--- src/rtl/frame_bist_pkg.sv ---
// rtl/frame_bist_pkg.sv - shared types, polynomials and LFSR step for the frame BIST.
package frame_bist_pkg;

    typedef enum logic [1:0] {
        IDLE = 2'd0,
        FEED = 2'd1,
        DONE = 2'd2
    } bist_state_t;

    localparam logic [31:0] LFSR_POLY = 32'h80200003;
    localparam logic [31:0] MISR_POLY = 32'h04C11DB7;
    localparam logic [31:0] MISR_INIT = 32'hFFFFFFFF;

    // Galois form: shift right, fold the polynomial in when the bit shifted out was set.
    function automatic logic [31:0] lfsr_step(input logic [31:0] v);
        return (v >> 1) ^ (v[0] ? LFSR_POLY : 32'h0);
    endfunction

endpackage

--- src/rtl/frame_bist_misr.sv ---
// rtl/frame_bist_misr.sv - 32-bit MISR compressing a PIXEL_W-wide stream, with load and enable.
module frame_bist_misr
    import frame_bist_pkg::*;
#(
    parameter int PIXEL_W = 8
) (
    input  logic               clk,
    input  logic               reset,
    input  logic               load_i,
    input  logic               en_i,
    input  logic [PIXEL_W-1:0] data_i,
    output logic [31:0]        sig_o,
    output logic [31:0]        sig_next_o
);

    logic [31:0] sig_q;
    logic [31:0] sig_d;
    logic [31:0] data_ext;

    always_comb begin
        data_ext                = '0;
        data_ext[PIXEL_W-1:0]   = data_i;
        sig_d                   = sig_q;
        if (load_i) begin
            sig_d = MISR_INIT;
        end else if (en_i) begin
            sig_d = ({sig_q[30:0], 1'b0} ^ (sig_q[31] ? MISR_POLY : 32'h0)) ^ data_ext;
        end
    end

    always_ff @(posedge clk) begin
        if (reset) begin
            sig_q <= '0;
        end else begin
            sig_q <= sig_d;
        end
    end

    assign sig_o      = sig_q;
    assign sig_next_o = sig_d;

endmodule

--- src/rtl/frame_bist.sv ---
// rtl/frame_bist.sv - LFSR frame generator, MISR capture and sync/timeout checker for streaming filters.
// Optional FRAME_BIST_ERR_INJECT_EN adds err_inject, flipping bit 0 of the next driven pixel.
module frame_bist
    import frame_bist_pkg::*;
#(
    parameter int IMAGE_WIDTH  = 128,
    parameter int IMAGE_HEIGHT = 128,
    parameter int PIXEL_W      = 8,
    parameter int NUM_FRAMES   = 2,
    parameter int TIMEOUT      = 1024
) (
    input  logic               clk,
    input  logic               reset,
`ifdef FRAME_BIST_ERR_INJECT_EN
    input  logic               err_inject,
`endif
    input  logic               start,
    input  logic [31:0]        seed,
    input  logic [31:0]        golden_sig,
    output logic               io_frame_sync_in,
    output logic [PIXEL_W-1:0] io_data_in,
    input  logic               io_frame_sync_out,
    input  logic [PIXEL_W-1:0] io_data_out,
    output logic               busy,
    output logic               done,
    output logic               pass,
    output logic               timeout,
    output logic               sync_err,
    output logic [31:0]        signature
);

    localparam int IMAGE_SIZE = IMAGE_WIDTH * IMAGE_HEIGHT;
    localparam int TOTAL      = NUM_FRAMES * IMAGE_SIZE;
    localparam int IN_W       = (IMAGE_SIZE > 1) ? $clog2(IMAGE_SIZE) : 1;
    localparam int OUT_W      = $clog2(TOTAL + 1);
    localparam int TMO_W      = $clog2(TIMEOUT + 1);

    bist_state_t        state_q;
    logic [31:0]        lfsr_q;
    logic [IN_W-1:0]    in_idx_q;
    logic [IN_W-1:0]    out_pix_q;
    logic [OUT_W-1:0]   out_idx_q;
    logic [TMO_W-1:0]   tmo_cnt_q;
    logic               capturing_q;
    logic               io_frame_sync_in_q;
    logic [PIXEL_W-1:0] io_data_in_q;
    logic               busy_q;
    logic               done_q;
    logic               pass_q;
    logic               timeout_q;
    logic               sync_err_q;

    logic               start_accept;
    logic               cap_fire;
    logic               sync_viol;
    logic               last_pixel;
    logic [PIXEL_W-1:0] inj_mask;
    logic [31:0]        sig_now;
    logic [31:0]        sig_next;

    always_comb begin
        inj_mask = '0;
`ifdef FRAME_BIST_ERR_INJECT_EN
        inj_mask[0] = err_inject;
`endif
    end

    // Capture begins on the first output sync seen in FEED and then runs every cycle.
    assign start_accept = start && (state_q != FEED);
    assign cap_fire     = (state_q == FEED) && (capturing_q || io_frame_sync_out);
    assign sync_viol    = io_frame_sync_out != (out_pix_q == '0);
    assign last_pixel   = out_idx_q == OUT_W'(TOTAL - 1);

    frame_bist_misr #(
        .PIXEL_W (PIXEL_W)
    ) u_misr (
        .clk        (clk),
        .reset      (reset),
        .load_i     (start_accept),
        .en_i       (cap_fire),
        .data_i     (io_data_out),
        .sig_o      (sig_now),
        .sig_next_o (sig_next)
    );

    always_ff @(posedge clk) begin
        if (reset) begin
            state_q            <= IDLE;
            lfsr_q             <= '0;
            in_idx_q           <= '0;
            out_pix_q          <= '0;
            out_idx_q          <= '0;
            tmo_cnt_q          <= '0;
            capturing_q        <= 1'b0;
            io_frame_sync_in_q <= 1'b0;
            io_data_in_q       <= '0;
            busy_q             <= 1'b0;
            done_q             <= 1'b0;
            pass_q             <= 1'b0;
            timeout_q          <= 1'b0;
            sync_err_q         <= 1'b0;
        end else begin
            case (state_q)
                IDLE, DONE: begin
                    io_frame_sync_in_q <= 1'b0;
                    if (start) begin
                        state_q     <= FEED;
                        lfsr_q      <= (seed == 32'h0) ? 32'h1 : seed;
                        in_idx_q    <= '0;
                        out_pix_q   <= '0;
                        out_idx_q   <= '0;
                        tmo_cnt_q   <= '0;
                        capturing_q <= 1'b0;
                        busy_q      <= 1'b1;
                        done_q      <= 1'b0;
                        pass_q      <= 1'b0;
                        timeout_q   <= 1'b0;
                        sync_err_q  <= 1'b0;
                    end
                end
                FEED: begin
                    io_data_in_q       <= lfsr_q[PIXEL_W-1:0] ^ inj_mask;
                    io_frame_sync_in_q <= (in_idx_q == '0);
                    lfsr_q             <= lfsr_step(lfsr_q);
                    in_idx_q           <= (in_idx_q == IN_W'(IMAGE_SIZE - 1)) ? '0 : in_idx_q + IN_W'(1);
                    if (cap_fire) begin
                        capturing_q <= 1'b1;
                        out_idx_q   <= out_idx_q + OUT_W'(1);
                        out_pix_q   <= (out_pix_q == IN_W'(IMAGE_SIZE - 1)) ? '0 : out_pix_q + IN_W'(1);
                        if (sync_viol) begin
                            sync_err_q <= 1'b1;
                        end
                        if (last_pixel) begin
                            state_q <= DONE;
                            busy_q  <= 1'b0;
                            done_q  <= 1'b1;
                            pass_q  <= (sig_next == golden_sig) && !(sync_err_q || sync_viol) && !timeout_q;
                        end
                    end else if (tmo_cnt_q == TMO_W'(TIMEOUT - 1)) begin
                        state_q   <= DONE;
                        busy_q    <= 1'b0;
                        done_q    <= 1'b1;
                        pass_q    <= 1'b0;
                        timeout_q <= 1'b1;
                    end else begin
                        tmo_cnt_q <= tmo_cnt_q + TMO_W'(1);
                    end
                end
                default: begin
                    state_q <= IDLE;
                end
            endcase
        end
    end

    assign io_frame_sync_in = io_frame_sync_in_q;
    assign io_data_in       = io_data_in_q;
    assign busy             = busy_q;
    assign done             = done_q;
    assign pass             = pass_q;
    assign timeout          = timeout_q;
    assign sync_err         = sync_err_q;
    assign signature        = sig_now;

endmodule

--- config.mk ---
export PLATFORM = asap7
export DESIGN_NAME = frame_bist
export DESIGN_NICKNAME = d
export VERILOG_FILES = /design/src/rtl/frame_bist_pkg.sv /design/src/rtl/frame_bist_misr.sv /design/src/rtl/frame_bist.sv
export SDC_FILE = /design/constraint.sdc
export NUM_CORES = 1
export LEC_CHECK = 0
export BUFFER_PORTS_ARGS = -buffer_cell BUFx4_ASAP7_75t_R
export CAP_MARGIN = 15
export CORE_MARGIN = 0.75
export CORE_UTILIZATION = 30
export CORNER = WC
export DETAILED_ROUTE_END_ITERATION = 12
export SLEW_MARGIN = 30
export SYNTH_ARGS = -nofsm -noshare
export SYNTH_HDL_FRONTEND = slang
export SYNTH_HIERARCHICAL = 1
export SYNTH_MINIMUM_KEEP_SIZE = 0
export SYNTH_SLANG_ARGS = --single-unit
export TNS_END_PERCENT = 30
--- constraint.sdc ---
# times in ps, capacitances in fF
create_clock -name clk -period 1178 [get_ports clk]
set_clock_uncertainty 20 [all_clocks]
set_input_delay 58.9 -clock clk [delete_from_list [all_inputs] [get_ports clk]]
set_output_delay 58.9 -clock clk [all_outputs]
set_load 2 [all_outputs]
# After elaboration in Yosys (flattened, before gate mapping)
# Cells that the tools add are included.
# op_classes
n_addsub,4
bitwise,3
eq_ne,17
mux,46
n_reduce_logical,21
# ops
op,n
$mux W32,5
$pmux W32 S2,1
$mux W14,4
$pmux W14 S2,2
$mux W11,3
$eq A32 B32 Y1,1
$logic_not A32 Y1,1
$mux W16,2
$pmux W16 S2,1
$xor A31 B32 Y32,1
$xor A32 B32 Y32,1
$xor A32 B8 Y32,1
$add A14 B1 Y14 const B,2
$eq A14 B14 Y1 const B,2
$logic_not A14 Y1,2
$mux W27,1
$pmux W11 S2,1
$add A16 B1 Y16 const B,1
$eq A16 B15 Y1 const B,1
$reduce_and A4 Y1,4
$mux W1,14
$pmux W1 S2,7
$add A11 B1 Y11 const B,1
$eq A11 B10 Y1 const B,1
other kinds (17),31
# totals
register_bits,136
elab_cells,106
input_bits,76

# Depth between registers and ports, before layout
# Gate-level depths: netlist of run 1.
# depth
ltp_word,11
ltp_mapped,16
mapped_depth_nobuf,12

# Modules after synthesis
# The synthesis of run 1 kept the hierarchy.
# by_module_without_submodules
module,n_inst,area_per_inst_um2,cells_each
frame_bist,1,81.896,639
frame_bist_misr,1,32.120,252

# Worst setup path after synthesis of run 1
# Ideal clock, no wire load.
# synth_timing
path_kind,register -> register
startpoint,reg state_q[1]
endpoint,"reg pass_q, in the netlist pass"
t_arrival_ps,751.1
period_less_slack_ps,800.9
n_path_buf,5
setup_ps,29.8
stages_incl_launch_ff,17
slack_ps,377.1
path_cell_list,DFFHQNx1 > INVx1 > AO211x2 > BUFx3 > INVx4 > BUFx2 > BUFx12f > BUFx12f > BUFx12f > NAND2x1 > AO21x1 > XOR2x2 > OR4x1 > OR5x1 > OR5x1 > OR4x1 > AOI211x1
# synth_via
elab_chain_cells,10
word_cells_on_any_way,20
# synth_rtl
item,line_no,text
from (decl),frame_bist.sv:38,bist_state_t state_q;
from (signal assigned),frame_bist.sv:88,state_q <= IDLE;
from (signal assigned),frame_bist.sv:107,state_q <= FEED;
from (signal assigned),frame_bist.sv:134,state_q <= DONE;
$eq A2 B1 Y1,frame_bist.sv:70,assign cap_fire = (state_q == FEED) && (capturing_q || io_frame_sync_out);
$logic_and A1 B1 Y1,frame_bist.sv:70,
via cap_fire,frame_bist.sv:54,logic cap_fire;
$mux W32,frame_bist_misr.sv:26,end else if (en_i) begin
$mux W32,frame_bist_misr.sv:24,if (load_i) begin
via sig_next[23],frame_bist.sv:59,logic [31:0] sig_next;
$eq A32 B32 Y1,frame_bist.sv:137,pass_q <= (sig_next == golden_sig) && !(sync_err_q || sync_viol) && !timeout_q;
$logic_and A1 B1 Y1 (2 in a row),frame_bist.sv:137,
$mux W1,frame_bist.sv:133,if (last_pixel) begin
$mux W1,frame_bist.sv:126,if (cap_fire) begin
$pmux W1 S2,frame_bist.sv:103,case (state_q)
to (signal assigned),frame_bist.sv:137,
to (decl),frame_bist.sv:49,logic pass_q;
# The timed path passes the listed nets, and every way through them passes these cells. The select of a mux whose other input is x is not followed.
# A chain may end at the register's enable or synchronous reset.

# Final worst setup path of run 1
# layout_timing
startpoint,reg state_q[1]
endpoint,"reg pass_q, in the netlist pass"
# layout_via
elab_chain_cells,10
word_cells_on_any_way,20
# layout_rtl
item,line_no
$eq A2 B1 Y1,frame_bist.sv:70
$logic_and A1 B1 Y1,frame_bist.sv:70
$mux W32,frame_bist_misr.sv:26
$mux W32 (*),frame_bist_misr.sv:24
via sig_next[1],frame_bist.sv:59
$eq A32 B32 Y1 (*),frame_bist.sv:137
$logic_and A1 B1 Y1 (*) (2 in a row),frame_bist.sv:137
$mux W1 (*),frame_bist.sv:133
$mux W1 (*),frame_bist.sv:126
$pmux W1 S2 (*),frame_bist.sv:103
# The timed path passes the listed nets; every way through them passes the cells marked *. The select of a mux whose other input is x is not followed.

==> results of run 1 <==
## power by group through the flow
stage | Clock, mW | Sequential [mW] | Combinational (mW)
floorplan | 0 | 0.126 | 0.0583
detailed placement | 0 | 0.128 | 0.0722
global route | 0.120 | 0.125 | 0.0791
CTS | 0.116 | 0.125 | 0.0743
finish | 0.114 | 0.124 | 0.0755
global placement | 0 | 0.128 | 0.0720
## registers in the layout (all words and copies together) (netlist names), 2 cells and up
register	flops
out_idx_q	16
lfsr_q	32
io_data_in	8
tmo_cnt_q	11
state_q	2
out_pix_q	14
in_idx_q	14
u_misr/sig_o	32
## cell type report
type | instances | area, sq um | share of cell area
multi-input cells | 561 | 62.2 | 0.463
flip-flops and latches | 136 | 39.7 | 0.295
repair buffers | 173 | 16.9 | 0.126
inverters | 130 | 5.89 | 0.0438
clock buffers | 25 | 4.93 | 0.0367
well taps | 142 | 4.14 | 0.0308
clock inverters | 7 | 0.598 | 0.00445
## layer usage
| metal | track usage | vias up | share of wire |
|---|---|---|---|
| M1 | - | 3298 | - |
| M2 | 0.166 | 4442 | 0.42 |
| M3 | 0.128 | 417 | 0.46 |
| M4 | 0.0227 | 73 | 0.089 |
| M5 | 0.0179 | 0 | 0.025 |
| M6 | 0 | 0 | 0 |
| M7 | 0 | - | 0 |
## metrics by stage
step                      hold WS (ps)  worst slack, ps  area, sq um
after detailed placement          57.2              283          125
after CTS                         2.98              275          133
final                             8.42              279          134
after global routing              5.73              250          134
after global placement            56.2              290          125
after floorplan                   54.5              377          114
## layout by cell type (no fill, tap or decap), drive strengths merged, types with 10 or more instances in the layout
cell	instances
NOR3	14
DFFHQN	136
OA21	60
AND3	29
BUF	198
AND2	10
NAND2	55
AOI21	63
OAI21	16
OR3	46
AOI211	10
INV	137
XNOR2	19
OA211	12
AO221	27
XOR2	24
OR2	30
OR4	32
NOR2	20
AO21	54
## logic make-up after synthesis
logic type             Yosys count
buffers and inverters          194
AND/OR/NAND/NOR                255
AO/OA/AOI/OAI                  263
XOR/XNOR                        43
flip-flops                     136
## worst max-delay path: cells and delay by family, from the launching register on
kind | cells | cell delay [ps]
AOI/OAI and AO/OA | 2 | 143
DFF | 1 | 111
and+or+nand+nor | 5 | 289
xor gates and xnor gates | 1 | 42
buffers and inverters | 3 | 251
## worst paths after layout
path / cells past startpoint / end / slack, ps / startpoint
worst max-delay path: 11 / pass$_SDFFE_PP0P_ / 279 / state_q[1]$_SDFFE_PP0P_
worst min-delay path: 3 / io_data_in[0]$_SDFFE_PP0P_ / 8 / reset
worst max register to register: 11 / pass$_SDFFE_PP0P_ / 279 / state_q[1]$_SDFFE_PP0P_
worst min register to register: 1 / lfsr_q[26]$_SDFFE_PP0P_ / 57 / lfsr_q[26]$_SDFFE_PP0P_
## what timing repair did
action	CTS	global route
hold endpoints to repair	34	1
hold buffers	38	1
setup endpoints to repair	0	0
==> flow_summary.toml, run 1 <==
[run_status]
status = "finished clean"

[global_route]
grt_pass1_vias = 7546
grt_use_total = 0.0684
grt_pass1_wl_mm = 3.86
grt_max_degree = 54
grt.overflow.total = 0

[setup_path]
critPathMaxStageDelay_ps = 121
crit_path_start_kind = "flip-flop"
required_ps = 1255
crit_chain = "INVx1 -> AO211x2 -> INVx4 -> BUFx2 -> AND3x1 -> OR3x2 -> XOR2x2 -> OR5x1 -> OR5x1 -> OR4x1 -> AOI211x1"
slowest_stage = "AO211x2"
end_kind = "flip-flop"
worstSetupPathType = "flip-flop to flip-flop"
crit_path_max_fanout = 46
cp.arrival_ps = 976
cp_common_cell = "OR5x1"

[clock_network]
clkLatencyLatePin_ps = 125
cts_buffer_depth = 2
clock-sinks = 136
cts_made_buffers = 17
path_clk_slew_ps = 23
cts_root_buffer = "BUFx4"
cts_resized = 0
cts_tree = "built"
htreeDepth = 4
cts_setup_buffers = 0

[yosys]
synth_cell_types = 46
synth_area_sq_um = 114
ys_warn_count = 33
synth.area.top_cells = "DFFHQNx1 (35%), AOI21x1 (6.4%), OA21x2 (5.4%)"
synth_area_per_cell_sq_um = 0.128
yosys.area_share.simple = 0.216
yosysMostFrequentCell = "DFFHQNx1"
synth_comb_area_leader = "compound AO/OA/AOI/OAI gates"
synthCells = 891
synth_compound_area_frac = 0.268
synth_common_cells = "DFFHQNx1 (136), INVx1 (124), AOI21x1 (63)"
synth_nets = 967
synth_top_area_frac = 0.348
synth_xor_area_frac = 0.0616
synth-async-reset-ratio = 0
synth_flop_cell = "DFFHQNx1"
synthAdderAreaFrac = 0
yosysSeqAreaShare = 0.348
ys_ff_latch = 136
yosys.area.top_type = "DFFHQNx1"

[timing]
max_slew_margin = 0.345
drv_slew = 0
setup_tns_ps = 0
grt_setup_unrepaired = "no"
hold_viol_final = 0
worst_pin_slew_ps = 210
setup_viol = 0
max_freq_mhz = 1110
fin_crit_sh = 0.763
period_needed_ps = 899

[finish]
layout-drive-gt1-share = 0.369
fin_util = 0.361
antennaDiodeCount = 0
fillCellCount = 1711
num-nets-final = 1095
area_growth_pct = 17.9
instances_no_fill = 1174

[detailed_routing]
vias_per_cell = 7.01
remaining_drc_errors = 0
wl_m4_microns = 219
routed_wl_mm = 2.47
wl_m2_mm = 1.05
drt_iter0_drc = 208
routedWlPerCell_microns = 2.10
dr.pass1.iters = 4
via_count = 8230
drtAntennaViolNets = 0
wl_m3_mm = 1.14

[die]
core_area_sq_um = 373
die_w_microns = 21.0
pin_count = 122
row_count = 71
start_util = 0.306
fp.dieH_microns = 21.0
design.die.area_sq_um = 441

[placement]
place_inst = 1099
dp.final_hpwl_mm = 1.75
gp_congestion = 0.551
numPortBuffers = 121

[power]
peakVddDrop_v = 0.000866
p_int_mw = 0.227
power.share.sequential = 0.396
power_mw = 0.314
power_frac_clock = 0.364
p_sw_mw = 0.0856
powerDensity_nw_per_um2 = 2340
p_sw_frac = 0.273
p_comb_frac = 0.240
leakagePower_nw = 1610

[job]
maxCapViolCount = 0

[hold_path]
hp-class = "input pin to flip-flop"
Note: power is estimated with default switching activity, not from simulation.
==> run 2, diff against run 1 <==
ABC_AREA = 1   (was not set)
clock period = 840 ps   (was 1178 ps; I/O delays follow)
==> run 2 against run 1 <==
Count of clock-buffer cells in the layout grew 4; non-clock buffer count is 40 higher; cell count increased by 15%; area after synthesis rose by 6.5%; global-route usage increased by 0.23 points; critical path depth is 1 higher; sequential cell count stayed put; via count up 9.7%; sequential share of layout area is 2.5 points lower; critical path type unchanged; largest cell class unchanged; largest power group is now clock.
==> flow_summary.toml, run 2 <==
[run_status]
status = "finished clean"

[die]
pin_count = 122
row_count = 74
start_util = 0.302
core_area_sq_um = 401
die_w_microns = 21.6
fp.dieH_microns = 21.6
design.die.area_sq_um = 467

[finish]
area_growth_pct = 20.8
final_cell_mix = "INVx1 (182), DFFHQNx1 (136), BUFx4 (122), NAND2x1 (119), NOR2x1 (84)"
instances_no_fill = 1355
final_common_cell = "INVx1"
num-nets-final = 1270
antennaDiodeCount = 0
final_cell_area_sq_um = 147
fillCellCount = 1877
layout-drive-gt1-share = 0.326
multiInputGateArea_sq_um = 67.3
seq_area_sq_um = 39.7

[global_route]
grt_max_degree = 40
grt.overflow.total = 0
grt_use_total = 0.0706
grt_pass1_vias = 8098
grt_pass1_wl_mm = 4.16

[timing]
hold_viol_final = 0
worst_pin_slew_ps = 191
drv_slew = 0
setup_tns_ps = 0
fin_crit_sh = 0.811
setup_viol = 0
max_slew_margin = 0.403
grt_setup_unrepaired = "no"
whs_ps = 10.6
max_freq_mhz = 1470
period_needed_ps = 681

[setup_path]
crit_chain = "NAND2x2 -> NOR2x2 -> BUFx6f -> OA21x2 -> NAND2x2 -> XNOR2x2 -> NAND2x1 -> NOR2x1 -> NAND3x1 -> NOR2x1 -> NAND3x1 -> AOI21x1"
required_ps = 932
path_delay_family = "simple AND/OR/NAND/NOR gates"
end_kind = "flip-flop"
worstSetupPathType = "flip-flop to flip-flop"
crit_path_start_kind = "flip-flop"
critical_path_buf_inv_count = 1
critPathMaxStageDelay_ps = 111
slowest_stage = "DFFHQNx1"
crit_path_max_fanout = 37
cp.arrival_ps = 773

[yosys]
yosys.area.top_type = "DFFHQNx1"
synth.area.top_cells = "DFFHQNx1 (33%), NAND2x1 (8.6%), AOI21x1 (7.9%)"
yosysMostFrequentCell = "INVx1"
synthCells = 1027
ys_warn_count = 33
synth_flop_cell = "DFFHQNx1"
synth_nets = 1103
yosysSeqAreaShare = 0.327
synth_top_area_frac = 0.327
ys_ff_latch = 136
synth_area_sq_um = 121
synth_area_per_cell_sq_um = 0.118
synth_common_cells = "INVx1 (184), DFFHQNx1 (136), NAND2x1 (119)"
synth_cell_types = 43
synth-async-reset-ratio = 0

[placement]
dp.final_hpwl_mm = 1.95
place_inst = 1244
placed_area_sq_um = 134
gp_congestion = 0.558
numPortBuffers = 121

[clock_network]
clock-sinks = 136
cts_setup_buffers = 0
cts_buffer_depth = 2
path_clk_slew_ps = 23
htreeDepth = 4
clkLatencyLatePin_ps = 127
cts_made_buffers = 17
cts_root_buffer = "BUFx4"
cts_tree = "built"

[detailed_routing]
via_count = 9029
drt_iter0_drc = 161
vias_per_cell = 6.66
routed_wl_mm = 2.70
wl_m4_microns = 223
routedWlPerCell_microns = 1.99
remaining_drc_errors = 0
wl_m3_mm = 1.24
dr.pass1.iters = 4
drtAntennaViolNets = 0
wl_m2_mm = 1.18

[job]
maxCapViolCount = 0

[power]
leakagePower_nw = 1740
power_mw = 0.523
powerDensity_nw_per_um2 = 3570
peakVddDrop_v = 0.00154

[hold_path]
hp-class = "input pin to flip-flop"
## run 2: metrics by stage
stage	utilization	setup slack (ps)
global route	0.365	135
finish	0.365	159
global placement	0.332	179
floorplan	-	116
CTS	0.363	162
detailed placement	0.333	172
## run 2: area by class of cell
| cell class | count | area share |
|---|---|---|
| clock buffers | 29 | 0.0431 |
| multi-input cells | 634 | 0.459 |
| repair buffers | 213 | 0.135 |
| inverters | 192 | 0.0589 |
| clock inverters | 3 | 0.00338 |
| well taps | 148 | 0.0294 |
| flip-flops and latches | 136 | 0.271 |
## run 2: cells by family (layout without fill, tap and decap cells)
| kind of cell | Yosys count | in the layout | share of synthesized area |
|---|---|---|---|
| simple gates | 305 | 305 | 0.234 |
| compound gates | 302 | 302 | 0.284 |
| buf+inv | 257 | 437 | 0.118 |
| flops | 136 | 136 | 0.327 |
| xor+xnor | 27 | 27 | 0.0362 |
## run 2: path summary, 6_finish.rpt
kind                        startpoint                   endpoint  slack [ps]  cells after the start
max            state_q[1]$_SDFFE_PP0P_          pass$_SDFFE_PP0P_         159                     12
min                  io_frame_sync_out          pass$_SDFFE_PP0P_          11                      5
max reg2reg    state_q[1]$_SDFFE_PP0P_          pass$_SDFFE_PP0P_         159                     12
min reg2reg  tmo_cnt_q[5]$_SDFFE_PP0P_  tmo_cnt_q[5]$_SDFFE_PP0P_          59                      1
## run 2: what timing repair did
action | in CTS | in global routing
gates resized for setup | 0 | 0
hold buffers | 73 | 0
endpoints found under the setup margin | 0 | 0
endpoints found under the hold margin | 49 | 0
## run 2: report_power, final
part	leakage [nW]	switching, mW	internal, mW
logic	1240	0.0808	0.0717
registers	368	0.0101	0.170
clock network	136	0.0633	0.125
## run 2: worst min-delay path, delay by kind of cell
kind,cells,cell delay (ps)
AOI/OAI and AO/OA,1,14
and+or+nand+nor,2,46
xor gates and xnor gates,1,42
buffers and inverters,1,31
## run 2: routing by layer
metal	global-route usage	part of all wire	up-vias
M1	-	-	3631
M2	0.177	0.44	4900
M3	0.134	0.46	425
M4	0.0204	0.083	73
M5	0.0132	0.021	0
M6	0	0	0
M7	0	0	-
==> run 3, diff against run 2 <==
ABC_AREA = 0   (was 1)
clock period = 645 ps   (was 840 ps; I/O delays follow)
==> run 3 against run 2 <==
Non-clock buffer count is 21 higher; count of clock-buffer cells in the layout is 6 lower; register-to-register slack worse by 140 ps.
==> flow_summary.toml, run 3 (synthesized netlist as in run 1, its figures left out) <==
[run_status]
status = "finished clean"

[finish]
multiInputGateArea_sq_um = 62.3
layout-drive-gt1-share = 0.404
final_common_cell = "DFFHQNx1"
antennaDiodeCount = 0
final_cell_area_sq_um = 140
seq_area_sq_um = 39.7
fin_util = 0.375
fillCellCount = 1762
instances_no_fill = 1235
num-nets-final = 1156
area_growth_pct = 22.7
final_cell_mix = "DFFHQNx1 (135), INVx1 (124), BUFx4 (122), BUFx2 (101), AOI21x1 (63)"

[hold_path]
hp-class = "input pin to flip-flop"
hold_depth = 4

[placement]
placed_area_sq_um = 127
numPortBuffers = 121
gp_congestion = 0.555
place_inst = 1114
dp.final_hpwl_mm = 1.80

[detailed_routing]
drt_iter0_drc = 223
dr.pass1.iters = 4
via_count = 8587
vias_per_cell = 6.95
routedWlPerCell_microns = 2.08
remaining_drc_errors = 0
drtAntennaViolNets = 0
routed_wl_mm = 2.57

[setup_path]
path_depth = 12
reg2regPathDepth = 12
path_delay_family = "simple AND/OR/NAND/NOR gates"
required_ps = 721
critPathMaxStageDelay_ps = 80
critical_path_buf_inv_count = 3
crit_chain = "INVx1 -> AO211x2 -> INVx6 -> BUFx12f -> NAND2x1 -> AO21x1 -> XOR2x2 -> OR4x1 -> OR5x1 -> OR5x1 -> OR4x1 -> AOI211x1"
end_kind = "flip-flop"
worstSetupPathType = "flip-flop to flip-flop"
crit_path_max_fanout = 11
slowest_stage = "DFFHQNx1"
crit_path_start_kind = "flip-flop"
cp.arrival_ps = 702

[die]
row_count = 71
fp.dieH_microns = 21.0
die_w_microns = 21.0
design.die.area_sq_um = 441
core_area_sq_um = 373
start_util = 0.306
pin_count = 122

[timing]
max_freq_mhz = 1600
drv_slew = 0
hold_viol_final = 0
whs_ps = 5.13
max_slew_margin = 0.419
grt_setup_unrepaired = "no"
period_needed_ps = 626
setup_tns_ps = 0
setup_viol = 0
worst_pin_slew_ps = 186
fin_crit_sh = 0.971

[clock_network]
cts_buffer_depth = 2
clock-sinks = 136
cts_made_buffers = 17
clkLatencyLatePin_ps = 126
path_clk_slew_ps = 25
cts_tree = "built"
cts_root_buffer = "BUFx4"
htreeDepth = 4

[global_route]
grt_max_degree = 50
grt_use_total = 0.0712
m2_usage = 0.165
use_m3 = 0.142
grt_pass1_wl_mm = 4.04
grt_pass1_vias = 8115
busiest_layer = "M2"
grt_util_m4 = 0.0225
grt.overflow.total = 0

[job]
maxCapViolCount = 0

[power]
leakagePower_nw = 1720
peakVddDrop_v = 0.00146
powerDensity_nw_per_um2 = 4280
-- run 3: cell count changes in the layout (fill, tap and decap cells not counted), sizes merged, moves of 26 or more --
cell / previous run / this run
NAND2: 127 / 55
AO221: 1 / 27
OR4: 4 / 32
OR2: 2 / 30
OR3: 12 / 46
NOR2: 88 / 20
INV: 194 / 139
-- run 3: path summary, 6_finish.rpt --
check	startpoint	to	slack [ps]
max	state_q[1]$_SDFFE_PP0P_	pass$_SDFFE_PP0P_	19
min	reset	io_data_in[6]$_SDFFE_PP0P_	5
max reg2reg	state_q[1]$_SDFFE_PP0P_	pass$_SDFFE_PP0P_	19
min reg2reg	lfsr_q[29]$_SDFFE_PP0P_	lfsr_q[29]$_SDFFE_PP0P_	57
-- run 3: worst min-delay path, stage by stage --
cell and delay [ps]:
BUFx2 19, BUFx4 62, AO21x1 42, AOI21x1 14
-- run 3: what timing repair did --
action,4_1_cts,5_1_grt
setup buffers,0,3
endpoints found under the setup margin,0,1
endpoints found under the hold margin,55,2
gates resized for setup,0,9
hold buffers,84,2
-- run 3: area by class of cell --
cell class                 instances  share of cell area
clock inverter                     9             0.00615
multi-input combinational        561               0.445
tap                              142              0.0296
inverter                         130              0.0426
timing repair buffer             234               0.156
sequential                       136               0.284
clock buffer                      23              0.0369
-- run 3: power breakdown --
group | total [mW] | internal [mW] | switching (mW)
Clock | 0.227 | 0.140 | 0.0876
Combinational | 0.145 | 0.0772 | 0.0668
Sequential | 0.226 | 0.214 | 0.0112
-- run 3: per-stage QoR --
step	worst slack (ps)	power (mW)
floorplan	-102	0.337
global placement	19.0	0.368
detailed placement	18.2	0.368
CTS	12.7	0.600
global route	0.185	0.616
finish	18.8	0.599
-- run 3: routing by layer --
layer | part of all wire | routed length (microns)
M2 | 0.42 | 1070
M3 | 0.48 | 1240
M4 | 0.071 | 183
M5 | 0.030 | 77
M6 | 0 | 0
M7 | 0 | 0
